Note: the PDK is modified. The flow below ran on ASAP7 with modified .lib files, in which the cells' delays, pin capacitances and power were randomly rescaled. The results are therefore not those of the original ASAP7. The other PDK files (.lef, .gds, wire RC) are unchanged.

==> config.mk <==
export PLATFORM = asap7
export DESIGN_NAME = alu32_reg
export DESIGN_NICKNAME = d
export VERILOG_FILES = /design/src/rtl/alu_pkg.sv /design/src/rtl/alu_addsub.sv /design/src/rtl/alu32_reg.sv
export SDC_FILE = /design/constraint.sdc
export NUM_CORES = 1
export LEC_CHECK = 0
export BUFFER_PORTS_ARGS = -buffer_cell BUFx3_ASAP7_75t_R
export CORE_MARGIN = 0.75
export CORE_UTILIZATION = 35
export CORNER = TC
export CTS_CLUSTER_SIZE = 40
export DETAILED_ROUTE_END_ITERATION = 12
export PLACE_DENSITY = 0.64
export SKIP_CTS_REPAIR_TIMING = 1
export SLEW_MARGIN = 25
export SYNTH_ARGS = -nofsm -noshare
export SYNTH_HDL_FRONTEND = slang
export SYNTH_SLANG_ARGS = --single-unit
export TC_NLDM_LIB_FILES = /design/modified/asap7sc7p5t_AO_RVT_TT_nldm_211120.lib /design/modified/asap7sc7p5t_INVBUF_RVT_TT_nldm_220122.lib /design/modified/asap7sc7p5t_OA_RVT_TT_nldm_211120.lib /design/modified/asap7sc7p5t_SIMPLE_RVT_TT_nldm_211120.lib /design/modified/asap7sc7p5t_SEQ_RVT_TT_nldm_220123.lib
==> constraint.sdc <==
# times in ps, capacitances in fF
create_clock -name clk -period 1040 [get_ports clk]
set_input_delay 0 -clock clk [delete_from_list [all_inputs] [get_ports clk]]
set_output_delay 0 -clock clk [all_outputs]
set_load 10 [all_outputs]
==> src/rtl/alu_pkg.sv <==
// Shared definitions for the registered ALU: default width and 3-bit opcodes.
package alu_pkg;

   localparam int WIDTH_DEFAULT = 32;

   typedef enum logic [2:0] {
      OP_ADD  = 3'b000,
      OP_SUB  = 3'b001,
      OP_XOR  = 3'b010,
      OP_OR   = 3'b011,
      OP_AND  = 3'b100,
      OP_EQ   = 3'b101,
      OP_NEQ  = 3'b110,
      OP_PASS = 3'b111
   } alu_op_e;

endpackage

==> src/rtl/alu_addsub.sv <==
// Combinational adder/subtractor; subtraction is a + ~b + 1, borrow is the inverted carry.
module alu_addsub #(
   parameter int WIDTH = 32
) (
   input  logic [WIDTH-1:0] a,
   input  logic [WIDTH-1:0] b,
   input  logic             sub,
   output logic [WIDTH-1:0] sum,
   output logic             carry_or_borrow
);

   logic [WIDTH-1:0] b_eff;
   logic [WIDTH:0]   full_sum;

   assign b_eff    = sub ? ~b : b;
   assign full_sum = {1'b0, a} + {1'b0, b_eff} + {{WIDTH{1'b0}}, sub};
   assign sum      = full_sum[WIDTH-1:0];
   assign carry_or_borrow = sub ? ~full_sum[WIDTH] : full_sum[WIDTH];

endmodule

==> src/rtl/alu32_reg.sv <==
// Eight-operation ALU with a one-cycle registered result, carry/borrow and zero flags.
module alu32_reg
   import alu_pkg::*;
#(
   parameter int WIDTH = WIDTH_DEFAULT
) (
   input  logic             clk,
   input  logic             rst,
   input  logic             in_valid,
   input  logic [WIDTH-1:0] ALU_a,
   input  logic [WIDTH-1:0] ALU_b,
   input  logic [2:0]       CTRL,
   output logic             out_valid,
   output logic [WIDTH-1:0] ALU_c,
   output logic             Cout,
   output logic             zero
);

   logic [WIDTH-1:0] sum;
   logic             carry_or_borrow;
   logic             is_sub;
   logic [WIDTH-1:0] result;
   logic             flag;

   logic [WIDTH-1:0] alu_c_d, alu_c_q;
   logic             cout_d, cout_q;
   logic             zero_d, zero_q;
   logic             out_valid_d, out_valid_q;

   assign is_sub = (CTRL == OP_SUB);

   alu_addsub #(.WIDTH(WIDTH)) u_addsub (
      .a               (ALU_a),
      .b               (ALU_b),
      .sub             (is_sub),
      .sum             (sum),
      .carry_or_borrow (carry_or_borrow)
   );

   always_comb begin
      result = '0;
      flag   = 1'b0;
      case (CTRL)
         OP_ADD, OP_SUB: begin
            result = sum;
            flag   = carry_or_borrow;
         end
         OP_XOR:  result = ALU_a ^ ALU_b;
         OP_OR:   result = ALU_a | ALU_b;
         OP_AND:  result = ALU_a & ALU_b;
         OP_EQ:   result = {{(WIDTH-1){1'b0}}, (ALU_a == ALU_b)};
         OP_NEQ:  result = {{(WIDTH-1){1'b0}}, (ALU_a != ALU_b)};
         OP_PASS: result = ALU_a;
         default: result = '0;
      endcase
   end

   // Without a new operation the previous result and flags are held.
   always_comb begin
      out_valid_d = in_valid;
      alu_c_d     = alu_c_q;
      cout_d      = cout_q;
      zero_d      = zero_q;
      if (in_valid) begin
         alu_c_d = result;
         cout_d  = flag;
         zero_d  = (result == '0);
      end
   end

   always_ff @(posedge clk) begin
      if (rst) begin
         alu_c_q     <= '0;
         cout_q      <= 1'b0;
         zero_q      <= 1'b0;
         out_valid_q <= 1'b0;
      end else begin
         alu_c_q     <= alu_c_d;
         cout_q      <= cout_d;
         zero_q      <= zero_d;
         out_valid_q <= out_valid_d;
      end
   end

   assign ALU_c     = alu_c_q;
   assign Cout      = cout_q;
   assign zero      = zero_q;
   assign out_valid = out_valid_q;

endmodule

==> asap7_excerpts/config.mk <==
# From asap7/config.mk (excerpt)
# A value set with ?= is a default, which the design's own settings replace.
export DONT_USE_CELLS          = *x1p*_ASAP7* *xp*_ASAP7*
export DONT_USE_CELLS          += SDF* ICG*
export MIN_ROUTING_LAYER       ?= M2
export MIN_CLK_ROUTING_LAYER   ?= M4
export MAX_ROUTING_LAYER       ?= M7
==> asap7_excerpts/tech.lef <==
# From asap7/lef/asap7_tech_1x_201209.lef (excerpt)
LAYER M2
  TYPE ROUTING ;
  DIRECTION HORIZONTAL ;
  WIDTH 0.018 ;
  PITCH 0.045 0.036 ;
END M2
LAYER M3
  TYPE ROUTING ;
  DIRECTION VERTICAL ;
  PITCH 0.036 ;
  WIDTH 0.018 ;
END M3
LAYER M4
  TYPE ROUTING ;
  DIRECTION HORIZONTAL ;
  PITCH 0.048 ;
  WIDTH 0.024 ;
END M4
LAYER M5
  TYPE ROUTING ;
  DIRECTION VERTICAL ;
  PITCH 0.048 ;
  WIDTH 0.024 ;
END M5
LAYER M6
  TYPE ROUTING ;
  DIRECTION HORIZONTAL ;
  PITCH 0.064 ;
  WIDTH 0.032 ;
END M6
LAYER M7
  TYPE ROUTING ;
  DIRECTION VERTICAL ;
  PITCH 0.064 ;
  WIDTH 0.032 ;
  TYPE ROUTING ;
  DIRECTION VERTICAL ;
END M7
# From asap7/lef/asap7sc7p5t_28_R_1x_220121a.lef (excerpt)
SITE asap7sc7p5t
  CLASS CORE ;
  SIZE 0.054 BY 0.270 ;
END asap7sc7p5t
==> asap7_excerpts/setRC.tcl <==
# From asap7/setRC.tcl (excerpt)
# kohm/um and fF/um, for estimates until the routed wires are extracted.
set_layer_rc -layer M2 -resistance 4.62311E-02 -capacitance 1.84542E-01
set_layer_rc -layer M3 -resistance 3.63251E-02 -capacitance 1.53955E-01
set_layer_rc -layer M4 -resistance 2.03083E-02 -capacitance 1.89434E-01
set_layer_rc -layer M5 -resistance 1.93005E-02 -capacitance 1.71593E-01
set_layer_rc -layer M6 -resistance 1.18619E-02 -capacitance 1.76146E-01
set_layer_rc -layer M7 -resistance 1.25311E-02 -capacitance 1.47030E-01
set_wire_rc -signal -resistance 3.23151E-02 -capacitance 1.73323E-01
set_wire_rc -clock -resistance 5.13971E-02 -capacitance 1.44549E-01
==> asap7_excerpts/modified/cells.lib <==
/* modified .lib: these are not the original PDK's values */
/* Excerpt of the modified library that the flow read. Cells: for some kinds of gate, the type with
   the most total area after synthesis. Some cells of the worst setup path after synthesis are
   included. Delay tables are given for some arcs of that path, cut to the rows and columns near its
   slews and loads. Of an arc's conditions, only those that set its delay on the path are kept.
   Further tables are examples, with their first few index points only. Units and nominal
   conditions, the same in each file, are given once. Everything else is left out. */
/* /design/modified/asap7sc7p5t_AO_RVT_TT_nldm_211120.lib (modified) */
library (asap7sc7p5t_AO_RVT_TT_nldm_211120) {
  delay_model : table_lookup;
  capacitive_load_unit (1,ff);
  leakage_power_unit : "1pW";
  time_unit : "1ps";
  voltage_unit : "1V";
  nom_voltage : 0.7;
  lu_table_template (delay_template_7x7_x1) {
    variable_1 : input_net_transition;
    variable_2 : total_output_net_capacitance;
  }
  power_lut_template (power_template_7x7_x1) {
    variable_1 : input_transition_time;
    variable_2 : total_output_net_capacitance;
  }
  cell (AO21x1_ASAP7_75t_R) {
    area : 0.08748;
    leakage_power () {
      value : 71.5865;
    }
    pin (Y) {
      direction : output;
      function : "(A1 * A2) + (B)";
      timing () {
        related_pin : "A1";
        timing_sense : positive_unate;
        timing_type : combinational;
        cell_rise (delay_template_7x7_x1) {
          index_1 ("20, 40");
          index_2 ("2.88, 5.76");
          values ( \
            "40.7467, 56.7601", \
            "45.4256, 61.5719" \
          );
        }
      }
      internal_power () {
        related_pin : "B";
        when : "(!A1 * !A2)";
        rise_power (power_template_7x7_x1) {
          index_1 ("5, 10, 20");
          index_2 ("0.72, 1.44");
          values ( \
            "0.137458, 0.142971", \
            "0.1318, 0.137002", \
            "0.126257, 0.130641" \
          );
        }
      }
    }
    pin (A1) {
      direction : input;
      capacitance : 0.572706;
      rise_capacitance : 0.572706;
      fall_capacitance : 0.563903;
    }
    pin (A2) {
      direction : input;
      capacitance : 0.587121;
      rise_capacitance : 0.587121;
      fall_capacitance : 0.586698;
    }
    pin (B) {
      direction : input;
      capacitance : 0.587859;
      rise_capacitance : 0.581445;
      fall_capacitance : 0.587859;
    }
  }
}
/* /design/modified/asap7sc7p5t_INVBUF_RVT_TT_nldm_220122.lib (modified) */
library (asap7sc7p5t_INVBUF_RVT_TT_nldm_211120) {
  lu_table_template (delay_template_7x7_x1) {
    variable_1 : input_net_transition;
    variable_2 : total_output_net_capacitance;
  }
  cell (BUFx2_ASAP7_75t_R) {
    area : 0.0729;
    leakage_power () {
      value : 152.797;
    }
    pin (Y) {
      direction : output;
      function : "A";
    }
    pin (A) {
      direction : input;
      capacitance : 0.470166;
      rise_capacitance : 0.470166;
      fall_capacitance : 0.470122;
    }
  }
  cell (BUFx3_ASAP7_75t_R) {
    area : 0.08748;
    pin (Y) {
      direction : output;
      function : "A";
      timing () {
        related_pin : "A";
        timing_sense : positive_unate;
        timing_type : combinational;
        cell_rise (delay_template_7x7_x1) {
          index_1 ("10, 20, 40, 80");
          index_2 ("2.88, 5.76, 11.52");
          values ( \
            "27.3043, 33.2105, 44.2492", \
            "31.8788, 37.7454, 48.6657", \
            "39.2966, 45.2613, 56.3192", \
            "49.3613, 55.3813, 66.4478" \
          );
        }
      }
    }
    pin (A) {
      direction : input;
      capacitance : 0.554039;
      rise_capacitance : 0.554039;
      fall_capacitance : 0.554018;
    }
  }
  cell (INVx1_ASAP7_75t_R) {
    area : 0.04374;
    leakage_power () {
      value : 33.2532;
    }
    pin (Y) {
      direction : output;
      function : "!A";
      timing () {
        related_pin : "A";
        timing_sense : negative_unate;
        timing_type : combinational;
        cell_rise (delay_template_7x7_x1) {
          index_1 ("5, 10, 20");
          index_2 ("0.72, 1.44");
          values ( \
            "8.08137, 11.5143", \
            "10.1783, 13.5906", \
            "13.564, 17.8643" \
          );
        }
      }
    }
    pin (A) {
      direction : input;
      capacitance : 0.564134;
      rise_capacitance : 0.564134;
      fall_capacitance : 0.563879;
    }
  }
}
/* /design/modified/asap7sc7p5t_OA_RVT_TT_nldm_211120.lib (modified) */
library (asap7sc7p5t_OA_RVT_TT_nldm_211120) {
  lu_table_template (delay_template_7x7_x1) {
    variable_1 : input_net_transition;
    variable_2 : total_output_net_capacitance;
  }
  cell (OA211x2_ASAP7_75t_R) {
    area : 0.11664;
    leakage_power () {
      value : 112.497;
    }
    pin (Y) {
      direction : output;
      function : "(A1 * B * C) + (A2 * B * C)";
      timing () {
        related_pin : "A1";
        timing_sense : positive_unate;
        timing_type : combinational;
        cell_rise (delay_template_7x7_x1) {
          index_1 ("5, 10");
          index_2 ("1.44, 2.88");
          values ( \
            "30.2171, 35.026", \
            "31.8355, 36.6504" \
          );
        }
      }
    }
    pin (A1) {
      direction : input;
      capacitance : 0.614996;
      rise_capacitance : 0.608735;
      fall_capacitance : 0.614996;
    }
    pin (A2) {
      direction : input;
      capacitance : 0.651304;
      rise_capacitance : 0.65098;
      fall_capacitance : 0.651304;
    }
    pin (B) {
      direction : input;
      capacitance : 0.496203;
      rise_capacitance : 0.496203;
      fall_capacitance : 0.488312;
    }
    pin (C) {
      direction : input;
      capacitance : 0.509612;
      rise_capacitance : 0.509612;
      fall_capacitance : 0.498779;
    }
  }
}
/* /design/modified/asap7sc7p5t_SIMPLE_RVT_TT_nldm_211120.lib (modified) */
library (asap7sc7p5t_SIMPLE_RVT_TT_nldm_211120) {
  lu_table_template (delay_template_7x7_x1) {
    variable_1 : input_net_transition;
    variable_2 : total_output_net_capacitance;
  }
  power_lut_template (power_template_7x7_x1) {
    variable_1 : input_transition_time;
    variable_2 : total_output_net_capacitance;
  }
  cell (AND2x2_ASAP7_75t_R) {
    area : 0.08748;
    leakage_power () {
      value : 91.3695;
    }
    pin (Y) {
      direction : output;
      function : "(A * B)";
    }
    pin (A) {
      direction : input;
      capacitance : 0.410827;
      rise_capacitance : 0.410827;
      fall_capacitance : 0.399588;
    }
    pin (B) {
      direction : input;
      capacitance : 0.447374;
      rise_capacitance : 0.447121;
      fall_capacitance : 0.447374;
    }
  }
  cell (AND5x1_ASAP7_75t_R) {
    area : 0.11664;
    pin (Y) {
      direction : output;
      function : "(A * B * C * D * E)";
      timing () {
        related_pin : "B";
        timing_sense : positive_unate;
        timing_type : combinational;
        cell_rise (delay_template_7x7_x1) {
          index_1 ("20, 40");
          index_2 ("5.76, 11.52");
          values ( \
            "102.341, 142.111", \
            "109.838, 149.632" \
          );
        }
      }
    }
    pin (A) {
      direction : input;
      capacitance : 0.438136;
      rise_capacitance : 0.436512;
      fall_capacitance : 0.438136;
    }
    pin (B) {
      direction : input;
      capacitance : 0.397513;
      rise_capacitance : 0.397513;
      fall_capacitance : 0.388433;
    }
    pin (C) {
      direction : input;
      capacitance : 0.396724;
      rise_capacitance : 0.396724;
      fall_capacitance : 0.386653;
    }
    pin (D) {
      direction : input;
      capacitance : 0.397947;
      rise_capacitance : 0.397947;
      fall_capacitance : 0.386977;
    }
    pin (E) {
      direction : input;
      capacitance : 0.42927;
      rise_capacitance : 0.42927;
      fall_capacitance : 0.417448;
    }
  }
  cell (FAx1_ASAP7_75t_R) {
    area : 0.20412;
    pin (CON) {
      direction : output;
      function : "(!A * !B) + (!A * !CI) + (!B * !CI)";
      timing () {
        related_pin : "CI";
        timing_sense : negative_unate;
        timing_type : combinational;
        when : "(!A * B)";
        cell_rise (delay_template_7x7_x1) {
          index_1 ("10, 20");
          index_2 ("2.88, 5.76");
          values ( \
            "43.6505, 70.3681", \
            "47.2653, 73.9358" \
          );
        }
      }
    }
    pin (SN) {
      direction : output;
      function : "(A * B * !CI) + (A * !B * CI) + (!A * B * CI) + (!A * !B * !CI)";
    }
    pin (A) {
      direction : input;
      capacitance : 1.53465;
      rise_capacitance : 1.53156;
      fall_capacitance : 1.53465;
    }
    pin (B) {
      direction : input;
      capacitance : 1.67724;
      rise_capacitance : 1.67652;
      fall_capacitance : 1.67724;
    }
    pin (CI) {
      direction : input;
      capacitance : 1.25535;
      rise_capacitance : 1.25353;
      fall_capacitance : 1.25535;
    }
  }
  cell (MAJx2_ASAP7_75t_R) {
    area : 0.13122;
    leakage_power () {
      value : 135.682;
    }
    pin (Y) {
      direction : output;
      function : "(A * B) + (A * C) + (B * C)";
    }
    pin (A) {
      direction : input;
      capacitance : 0.501999;
      rise_capacitance : 0.501693;
      fall_capacitance : 0.501999;
    }
    pin (B) {
      direction : input;
      capacitance : 0.947276;
      rise_capacitance : 0.939767;
      fall_capacitance : 0.947276;
    }
    pin (C) {
      direction : input;
      capacitance : 0.805568;
      rise_capacitance : 0.805568;
      fall_capacitance : 0.80487;
    }
  }
  cell (NAND2x1_ASAP7_75t_R) {
    area : 0.08748;
    leakage_power () {
      value : 59.3031;
    }
    pin (Y) {
      direction : output;
      function : "(!A) + (!B)";
      timing () {
        related_pin : "A";
        timing_sense : negative_unate;
        timing_type : combinational;
        cell_rise (delay_template_7x7_x1) {
          index_1 ("5, 10");
          index_2 ("0.72, 1.44, 2.88");
          values ( \
            "17.226, 22.1466, 31.7438", \
            "20.0735, 25.1556, 34.7209" \
          );
        }
      }
    }
    pin (A) {
      direction : input;
      capacitance : 0.960478;
      rise_capacitance : 0.960478;
      fall_capacitance : 0.925352;
    }
    pin (B) {
      direction : input;
      capacitance : 0.960621;
      rise_capacitance : 0.959178;
      fall_capacitance : 0.960621;
    }
  }
  cell (NOR2x1_ASAP7_75t_R) {
    area : 0.08748;
    leakage_power () {
      value : 63.1884;
    }
    pin (Y) {
      direction : output;
      function : "(!A * !B)";
    }
    pin (A) {
      direction : input;
      capacitance : 1.30177;
      rise_capacitance : 1.25287;
      fall_capacitance : 1.30177;
    }
    pin (B) {
      direction : input;
      capacitance : 1.32233;
      rise_capacitance : 1.32233;
      fall_capacitance : 1.31912;
    }
  }
  cell (NOR2x2_ASAP7_75t_R) {
    area : 0.1458;
    pin (Y) {
      direction : output;
      function : "(!A * !B)";
      timing () {
        related_pin : "B";
        timing_sense : negative_unate;
        timing_type : combinational;
        cell_rise (delay_template_7x7_x1) {
          index_1 ("10, 20");
          index_2 ("2.88, 5.76, 11.52");
          values ( \
            "25.7468, 37.2992, 59.8616", \
            "32.02, 43.5754, 66.3148" \
          );
        }
      }
    }
    pin (A) {
      direction : input;
      capacitance : 2.51003;
      rise_capacitance : 2.42143;
      fall_capacitance : 2.51003;
    }
    pin (B) {
      direction : input;
      capacitance : 2.66608;
      rise_capacitance : 2.66608;
      fall_capacitance : 2.65658;
    }
  }
  cell (OR3x1_ASAP7_75t_R) {
    area : 0.08748;
    leakage_power () {
      value : 97.7986;
    }
    pin (Y) {
      direction : output;
      function : "(A) + (B) + (C)";
    }
    pin (A) {
      direction : input;
      capacitance : 0.520528;
      rise_capacitance : 0.520528;
      fall_capacitance : 0.518683;
    }
    pin (B) {
      direction : input;
      capacitance : 0.486695;
      rise_capacitance : 0.476734;
      fall_capacitance : 0.486695;
    }
    pin (C) {
      direction : input;
      capacitance : 0.486946;
      rise_capacitance : 0.476056;
      fall_capacitance : 0.486946;
    }
  }
  cell (OR4x1_ASAP7_75t_R) {
    area : 0.10206;
    pin (Y) {
      direction : output;
      function : "(A) + (B) + (C) + (D)";
      timing () {
        related_pin : "D";
        timing_sense : positive_unate;
        timing_type : combinational;
        cell_rise (delay_template_7x7_x1) {
          index_1 ("20, 40, 80");
          index_2 ("0.72, 1.44");
          values ( \
            "35.0651, 40.6185", \
            "43.5694, 49.1619", \
            "54.9691, 60.6641" \
          );
        }
      }
    }
    pin (A) {
      direction : input;
      capacitance : 0.524634;
      rise_capacitance : 0.524634;
      fall_capacitance : 0.521398;
    }
    pin (B) {
      direction : input;
      capacitance : 0.485632;
      rise_capacitance : 0.476145;
      fall_capacitance : 0.485632;
    }
    pin (C) {
      direction : input;
      capacitance : 0.482044;
      rise_capacitance : 0.472586;
      fall_capacitance : 0.482044;
    }
    pin (D) {
      direction : input;
      capacitance : 0.499164;
      rise_capacitance : 0.488217;
      fall_capacitance : 0.499164;
    }
  }
  cell (XNOR2x2_ASAP7_75t_R) {
    area : 0.16038;
    leakage_power () {
      value : 217.614;
    }
    pin (Y) {
      direction : output;
      function : "(A * B) + (!A * !B)";
      timing () {
        related_pin : "B";
        timing_sense : negative_unate;
        timing_type : combinational;
        when : "!A";
        cell_fall (delay_template_7x7_x1) {
          index_1 ("40, 80, 160");
          index_2 ("1.44, 2.88, 5.76");
          values ( \
            "50.5942, 54.9622, 62.0828", \
            "57.3493, 61.6858, 68.7846", \
            "66.8413, 71.194, 78.317" \
          );
        }
      }
      internal_power () {
        related_pin : "B";
        when : "!A";
        rise_power (power_template_7x7_x1) {
          index_1 ("5, 10, 20");
          index_2 ("1.44, 2.88, 5.76");
          values ( \
            "0.440722, 0.447776, 0.454708", \
            "0.437159, 0.44392, 0.450599", \
            "0.431912, 0.438673, 0.445731" \
          );
        }
      }
    }
    pin (A) {
      direction : input;
      capacitance : 0.972655;
      rise_capacitance : 0.968393;
      fall_capacitance : 0.972655;
    }
    pin (B) {
      direction : input;
      capacitance : 0.940348;
      rise_capacitance : 0.940348;
      fall_capacitance : 0.83577;
    }
  }
}
/* /design/modified/asap7sc7p5t_SEQ_RVT_TT_nldm_220123.lib (modified) */
library (asap7sc7p5t_SEQ_RVT_TT_nldm_220123) {
  lu_table_template (delay_template_7x7) {
    variable_1 : input_net_transition;
    variable_2 : total_output_net_capacitance;
  }
  power_lut_template (passive_power_template_7x1) {
    variable_1 : input_transition_time;
  }
  cell (DFFHQNx1_ASAP7_75t_R) {
    area : 0.2916;
    leakage_power () {
      value : 186.087;
    }
    pin (QN) {
      direction : output;
      function : "IQN";
      timing () {
        related_pin : "CLK";
        timing_sense : non_unate;
        timing_type : rising_edge;
        cell_rise (delay_template_7x7) {
          index_1 ("5, 10");
          index_2 ("0.72, 1.44, 2.88");
          values ( \
            "66.5776, 73.4971, 84.7668", \
            "69.028, 75.9554, 87.2275" \
          );
        }
      }
    }
    pin (CLK) {
      direction : input;
      capacitance : 0.408273;
      rise_capacitance : 0.408042;
      fall_capacitance : 0.408273;
      internal_power () {
        when : "(!D * !QN)";
        fall_power (passive_power_template_7x1) {
          index_1 ("5, 10");
          values ( \
            "0.636959, 0.63315" \
          );
        }
      }
    }
    pin (D) {
      direction : input;
      capacitance : 0.480587;
      rise_capacitance : 0.480587;
      fall_capacitance : 0.477907;
    }
    ff (IQN,IQNN) {
      clocked_on : "CLK";
      next_state : "!D";
    }
  }
}
The following results are with the modified .lib, not the original.
==> Word-level counts from Yosys, hierarchy flattened <==
Cells that the tools add are included.
{ "op_classes": {"muxes": 4, "n_eq_ne": 9, "bitwise": 5, "addsub": 2, "reduce_logical": 3} }
{ "ops": {"columns": ["op", "count"], "rows": [
  ["32-bit one-hot mux with 7 select lines", 1],
  ["32-bit by 32-bit adder with 33-bit output", 1],
  ["33-bit by 1-bit adder with 33-bit output", 1],
  ["32-bit AND", 1],
  ["32-bit equality test", 1],
  ["32-bit logical NOT", 1],
  ["32-bit 2-to-1 mux", 1],
  ["32-bit inequality test", 1],
  ["32-bit inverter", 1],
  ["32-bit OR", 1],
  ["32-bit bitwise XOR", 1],
  ["3-bit equality test (second input constant)", 4],
  ["3-bit by 2-bit equality test with 1-bit output (second input constant)", 2],
  ["3-bit by 1-bit equality test with 1-bit output (second input constant)", 1],
  ["3-bit logical NOT", 1],
  ["1-bit 2-to-1 mux", 2],
  ["2-bit OR reduction", 1],
  ["1-bit inverter", 1]
]} }
{ "word_totals": {"in_bits": 70, "regBits": 35} }

==> Depth between registers and ports, before layout <==
{ "logic_depth": {"depth_word": 7, "mapped_depth": 21, "depth_no_buf": 17} }

==> Hierarchy <==
From an unflattened synthesis, not the netlist that was laid out.
{ "unflattened": {"cells_unflattened": 955, "hier_area_um2": 107.338} }
{ "modules_own_cells": {"columns": ["module", "area_per_inst_um2", "cells_per_inst", "seq_area_each_um2", "n_inst"], "rows": [
  ["alu_addsub", 60.274, 550, 0.000, 1],
  ["alu32_reg", 47.064, 405, 10.206, 1]
]} }

==> Worst setup path after synthesis <==
OpenSTA, ideal clock, no wires.
{ "synth_path": {"kind": "input to register", "start": "in CTRL[2]", "end": "reg zero_q (netlist: zero)", "arrival_time_ps": 977.2, "path_stages": 18, "required_time_ps": 1010.1, "slack_ps": 32.9, "path_cell_list": "BUFx6f > NOR2x2 > AND2x4 > BUFx3 > BUFx2 > BUFx2 > XNOR2x2 > FAx1 > AO221x1 > AO21x1 > AO211x2 > AO211x2 > OR4x1 > AND4x1 > AND4x1 > AND5x1 > AND5x1 > AO32x2"} }
{ "synth_between": {"elab_chain_cells": 6} }
{ "synth_lines": {"columns": ["item", "line", "rtl"], "rows": [
  ["from (decl)", "alu32_reg.sv:12", "input logic [2:0] CTRL,"],
  ["3-bit by 1-bit equality test with 1-bit output", "alu32_reg.sv:30, alu32_reg.sv:43", null],
  ["32-bit 2-to-1 mux", "alu_addsub.sv:15", "assign b_eff = sub ? ~b : b;"],
  ["32-bit by 32-bit adder with 33-bit output", "alu_addsub.sv:16", "assign full_sum = {1'b0, a} + {1'b0, b_eff} + {{WIDTH{1'b0}}, sub};"],
  ["33-bit by 1-bit adder with 33-bit output", "alu_addsub.sv:16", null],
  ["32-bit one-hot mux with 7 select lines (*)", "alu32_reg.sv:43", "case (CTRL)"],
  ["32-bit logical NOT (*)", "alu32_reg.sv:67", "zero_d = (result == '0);"],
  ["to (signal assigned)", "alu32_reg.sv:80", "zero_q <= zero_d;"],
  ["to (decl)", "alu32_reg.sv:27", "logic zero_d, zero_q;"]
]} }
Every way passes the cells marked *; elsewhere a longest branch is shown, timed or not.
A chain may end at the register's enable or synchronous reset.

==> Final worst setup path <==
{ "layout_path": {"start": "in CTRL[1]", "end": "reg zero_q (netlist: zero)"} }
The elaborated chain is that of the path after synthesis.

==> Use of the excerpt's cells after synthesis <==
{ "synth_cells_by_type": {"columns": ["cell_type", "count", "total_area_um2"], "rows": [
  ["XNOR2x2", 89, 14.274],
  ["DFFHQNx1", 35, 10.206],
  ["AO21x1", 91, 7.961],
  ["OA211x2", 47, 5.482],
  ["NAND2x1", 56, 4.899],
  ["BUFx2", 65, 4.738],
  ["INVx1", 92, 4.024],
  ["AND2x2", 43, 3.762],
  ["OR3x1", 39, 3.412],
  ["NOR2x1", 28, 2.449],
  ["OR4x1", 12, 1.225],
  ["AND5x1", 9, 1.050],
  ["MAJx2", 6, 0.787],
  ["BUFx3", 7, 0.612],
  ["NOR2x2", 2, 0.292],
  ["FAx1", 1, 0.204],
  ["types not in the excerpt (29)", 281, 33.869],
  ["all cells", 903, 99.246]
]} }

==> Cell delays on the worst setup path before layout <==
OpenSTA, ideal clock, no wires.
{ "synth_launch": {"kind": "input to register", "port_arrival_ps": 0.0} }
{ "synth_path_arcs": {"columns": ["cell_type", "pins", "edge_in_out", "input_slew_ps", "fanout", "load_fF", "arc_delay_ps"], "rows": [
  ["BUFx6f", "A to Y", "fall to fall", 0.0, 9, 7.94, 24.8],
  ["NOR2x2", "B to Y", "fall to rise", 19.2, 8, 4.97, 39.9],
  ["AND2x4", "B to Y", "rise to rise", 55.3, 6, 5.49, 57.6],
  ["BUFx3", "A to Y", "rise to rise", 30.9, 10, 7.85, 45.8],
  ["BUFx2", "A to Y", "rise to rise", 38.3, 10, 7.93, 57.4],
  ["BUFx2", "A to Y", "rise to rise", 54.1, 10, 7.98, 61.9],
  ["XNOR2x2", "B to Y", "rise to fall", 54.9, 1, 1.26, 52.5],
  ["FAx1", "CI to CON", "fall to rise", 14.1, 5, 3.36, 49.5],
  ["AO221x1", "A1 to Y", "rise to rise", 90.8, 3, 1.82, 75.2],
  ["AO21x1", "A1 to Y", "rise to rise", 33.7, 4, 3.59, 47.9],
  ["AO211x2", "A1 to Y", "rise to rise", 49.4, 6, 4.72, 67.4],
  ["AO211x2", "A1 to Y", "rise to rise", 38.1, 7, 4.79, 63.5],
  ["OR4x1", "D to Y", "rise to rise", 38.1, 1, 0.47, 40.8],
  ["AND4x1", "C to Y", "rise to rise", 15.9, 2, 1.43, 59.7],
  ["AND4x1", "B to Y", "rise to rise", 35.3, 1, 0.40, 55.3],
  ["AND5x1", "B to Y", "rise to rise", 20.8, 1, 0.43, 65.8],
  ["AND5x1", "E to Y", "rise to rise", 24.4, 1, 0.43, 71.0],
  ["AO32x2", "A2 to Y", "rise to rise", 24.5, 1, 0.48, 41.2]
]} }
{ "synth_path_end": {"arrival_time_ps": 977.2, "required_time_ps": 1010.1, "slack_ps": 32.9} }

The following results are with the modified .lib, not the original.
==> metrics.log <==
INFO  metric status = complete, no violations
INFO  metric cp-start-kind = primary input
INFO  metric number_of_i_o_pins = ~110
INFO  metric setup_viol_count_final = 0
INFO  metric source_to_sink_clock_delay_at_the_later_pin_of_the_worst_skew_pair = about 76 ps
INFO  metric place.detailed.hpwl = ~2100 um
INFO  metric mapped_nets = 974
INFO  metric floorplan.die_area = roughly 340 sq um
INFO  metric place.detailed.instances = ~1,100
INFO  metric slew_headroom = 32.47%
INFO  metric synth.ff_latch_count = 35
INFO  metric power_per_cell_area = between 2000 and 2500 nW/um^2
INFO  metric drive_gt1_share = 42.17%
INFO  metric timing.critical_path.slowest_stage_cell = BUFx3_ASAP7_75t_R
INFO  metric clock_sink_count = 35
INFO  metric layout_min_cycle_time = about 850 ps
INFO  metric antenna_left = 0
INFO  metric via_count = just under 9,000
INFO  metric r2r-start = zero
INFO  metric min_path_cells = 4
INFO  metric syn_warnings = 1
INFO  metric max_clock_freq = 1177 MHz
INFO  metric cts_buffers = 5
INFO  metric grt_overflow = 0
INFO  metric ctsLongestPathBuffers = 2
INFO  metric postSynthCellCount = 903
INFO  metric ordered_list_of_cells_on_the_worst_path = BUFx3 > NOR2x2 > BUFx6f > BUFx3 > AND4x1 > AOI211x1 > NOR2x1 > OA211x2 > INVx1 > AND3x1 > AND5x1 > AND5x1 > AND4x1 > AND5x1 > AND5x1 > AO32x2
INFO  metric rsz0062_at_grt = no
INFO  metric die_h = about 18 um
INFO  metric synth_flop_cell = DFFHQNx1_ASAP7_75t_R
INFO  metric grt_max_degree = 51
INFO  metric synth_largest_type_area_fraction = roughly 14%
INFO  metric wl = 2655 um
INFO  metric detailedRoute.firstIterationViolations = approximately 240
INFO  metric fp.dieW = 18.34 um
INFO  metric number_of_global_route_vias_before_repair = 7,458
INFO  metric vias_per_cell = 8.036
INFO  metric postLayoutSetupSlackWorst = ~190 ps
INFO  metric ff2ff_path_depth = 2
INFO  metric critPathArrivalTime = 909 ps
INFO  metric total_power = 230.7 uW
INFO  metric p_int = 135.0 uW
INFO  metric setup_total_negative_slack = 0 ps
INFO  metric post_layout_instance_count_excluding_filler_cells = roughly 1,100
INFO  metric average_cell_area_after_synthesis = roughly 0.11 sq um
INFO  metric crit_path_end_kind = flip-flop
INFO  metric start_util = approximately a third
INFO  metric finalNetCount = 1,030
INFO  metric port_buffers = approximately 100
INFO  metric grt_first_pass_wirelength = 4011 um
INFO  metric worst_path_required_time = around 1100 ps
INFO  metric power.share.sequential = 21.3%
INFO  metric number_of_buffer_and_inverter_stages_on_the_critical_path = 4
INFO  metric core_area = 281.1 sq um
INFO  metric leading_cell_type_in_the_layout_fill_and_taps_excluded = BUFx3_ASAP7_75t_R
INFO  metric worst_setup_hold_path_clk_slew = 26 ps
INFO  metric clk_pwr_share = under 10%
INFO  metric number_of_pins_with_negative_max_slew_slack_in_the_final_report = 0
INFO  metric area_delta_synth_final = 9.373%
INFO  metric timing.final.hold_violations = 0
INFO  metric netlist.top_cell.by_area = XNOR2x2_ASAP7_75t_R
INFO  metric post_drt_wl_per_cell = between 2 and 2.5 um
INFO  metric clock_skew = 0 ps
INFO  metric hold_path_startpoint = ALU_b[31]
INFO  metric finalWeightedCongestion = around 0.59
INFO  metric max_cap_viol_count = 0
INFO  metric critPathMostFrequentCell = AND5x1_ASAP7_75t_R
INFO  metric num_antenna_cells = 0
INFO  metric async_set_or_reset_flop_fraction_in_the_synthesized_netlist = 0%
INFO  metric worst_vdd_rail_ir_drop = between 400 and 500 uV
INFO  metric timing_worst_setup_path_type = primary input to flip-flop
INFO  metric regToRegEndpoint = zero
INFO  metric seq_area_frac_synth = between 10 and 15%
INFO  metric syn-cell-area = around 100 sq um
INFO  metric reg2reg_slack = between 800 and 900 ps
INFO  metric layout_common_cells = BUFx3_ASAP7_75t_R (114), INVx1_ASAP7_75t_R (91), AO21x1_ASAP7_75t_R (91)
INFO  metric std_cell_rows = 62
INFO  metric timing_worst_slew_pin_value = 216.1 ps
INFO  metric min_to = ALU_c[31]
INFO  metric firstDrtPassIters = 4
INFO  metric drc = 0
INFO  metric path_delay_family = simple AND/OR/NAND/NOR gates
INFO  metric fin_crit_sh = roughly four fifths
INFO  metric crit_path_max_fanout = 34
INFO  metric worst-path-stages = 16
INFO  metric cts-htree-levels = 2
INFO  metric critical_path_max_stage_delay = between 70 and 80 ps
INFO  metric netlist-cell-type-count = 45
INFO  metric power.combinational.fraction = between 60% and 70%
INFO  metric leakagePower = a little under 0.07 uW
INFO  metric netlist_top_cells_area = XNOR2x2_ASAP7_75t_R (14%), DFFHQNx1_ASAP7_75t_R (10%), AO21x1_ASAP7_75t_R (8.0%)
INFO  metric root_buffer = BUFx4_ASAP7_75t_R
INFO  metric globalRouteTotalUtil = 9.182%
INFO  metric dpl_worst_slack = approximately 120 ps
INFO  metric clock_tree_from_tritoncts = done
INFO  metric fin_util = between 30% and 40%
INFO  metric switching_share = just over 40%
INFO  metric hold_path.class = primary input to flip-flop
INFO  metric switchingPower = ~96 uW
==> synthesized netlist by cell type (12+ instances only) <==
cell	number
AO32x1_ASAP7_75t_R	28
NAND2x1_ASAP7_75t_R	56
AND4x1_ASAP7_75t_R	33
AND2x2_ASAP7_75t_R	43
AOI21x1_ASAP7_75t_R	29
OR2x2_ASAP7_75t_R	17
AND3x1_ASAP7_75t_R	33
BUFx2_ASAP7_75t_R	65
OA211x2_ASAP7_75t_R	47
XNOR2x2_ASAP7_75t_R	89
AO21x1_ASAP7_75t_R	91
OR3x1_ASAP7_75t_R	39
DFFHQNx1_ASAP7_75t_R	35
XOR2x2_ASAP7_75t_R	14
OR4x1_ASAP7_75t_R	12
OA21x2_ASAP7_75t_R	37
OAI21x1_ASAP7_75t_R	19
INVx1_ASAP7_75t_R	92
AO221x1_ASAP7_75t_R	13
NOR2x1_ASAP7_75t_R	28
==> flip-flops by register name (all words and copies together) (netlist names) <==
name	flops
zero	1
out_valid	1
Cout	1
ALU_c	32
==> through the flow <==
stage | instance area (sq um) | hold slack [ps]
floorplan | 99.25 | 36.20
global placement | 107.1 | 34.72
detailed placement | 107.1 | 36.10
CTS | 107.7 | -52.49
global route | 108.5 | 2.248
finish | 108.5 | 3.178
==> worst min-delay path, cell delays in order <==
cell                 delay, ps
BUFx3_ASAP7_75t_R           28
AO32x1_ASAP7_75t_R          40
AOI21x1_ASAP7_75t_R         19
AOI21x1_ASAP7_75t_R         15
==> routing by layer <==
layer	track usage, %	part of all wire (%)	routed length (um)	vias up
M1	-	-	-	3329
M2	23.97	43	1134	4752
M3	16.99	45	1192	545
M4	2.071	10	265	67
M5	1.694	2.3	62	2
M6	0	0	0	0
M7	0	0	0	-
==> power groups by stage <==
stage | registers, uW | clock network, uW | logic (uW)
detailed placement | 51.1 | 0 | 159
global route | 49.4 | 22.5 | 166
finish | 49.2 | 20.8 | 161
floorplan | 50.9 | 0 | 135
global placement | 51.1 | 0 | 158
CTS | 49.3 | 21.3 | 159
==> logic make-up after synthesis <==
logic type / share of synthesized area (%)
AOI/OAI and AO/OA: 34.76
xor gates and xnor gates: 16.82
adders and majority gates: 0.9990
buffers and inverters: 10.30
DFF: 10.28
and+or+nand+nor: 26.84
==> how the worst max path moves through the flow <==
stage                     startpoint   end  slack (ps)
after floorplan              CTRL[2]  zero          33
final                        CTRL[1]  zero         190
after global placement       CTRL[1]  zero         130
after detailed placement     CTRL[1]  zero         120
after CTS                    CTRL[1]  zero         208
after global routing         CTRL[1]  zero         169
==> layout make-up <==
cell class | instances | area (sq um)
Clock buffer | 6 | 0.5832
Fill cell | 1485 | 172.6
Inverter | 92 | 4.039
Multi-Input combinational cell | 698 | 78.82
Sequential cell | 35 | 10.21
Tap cell | 124 | 3.616
Timing Repair Buffer | 127 | 11.28
(Power assumes the default switching activity.)
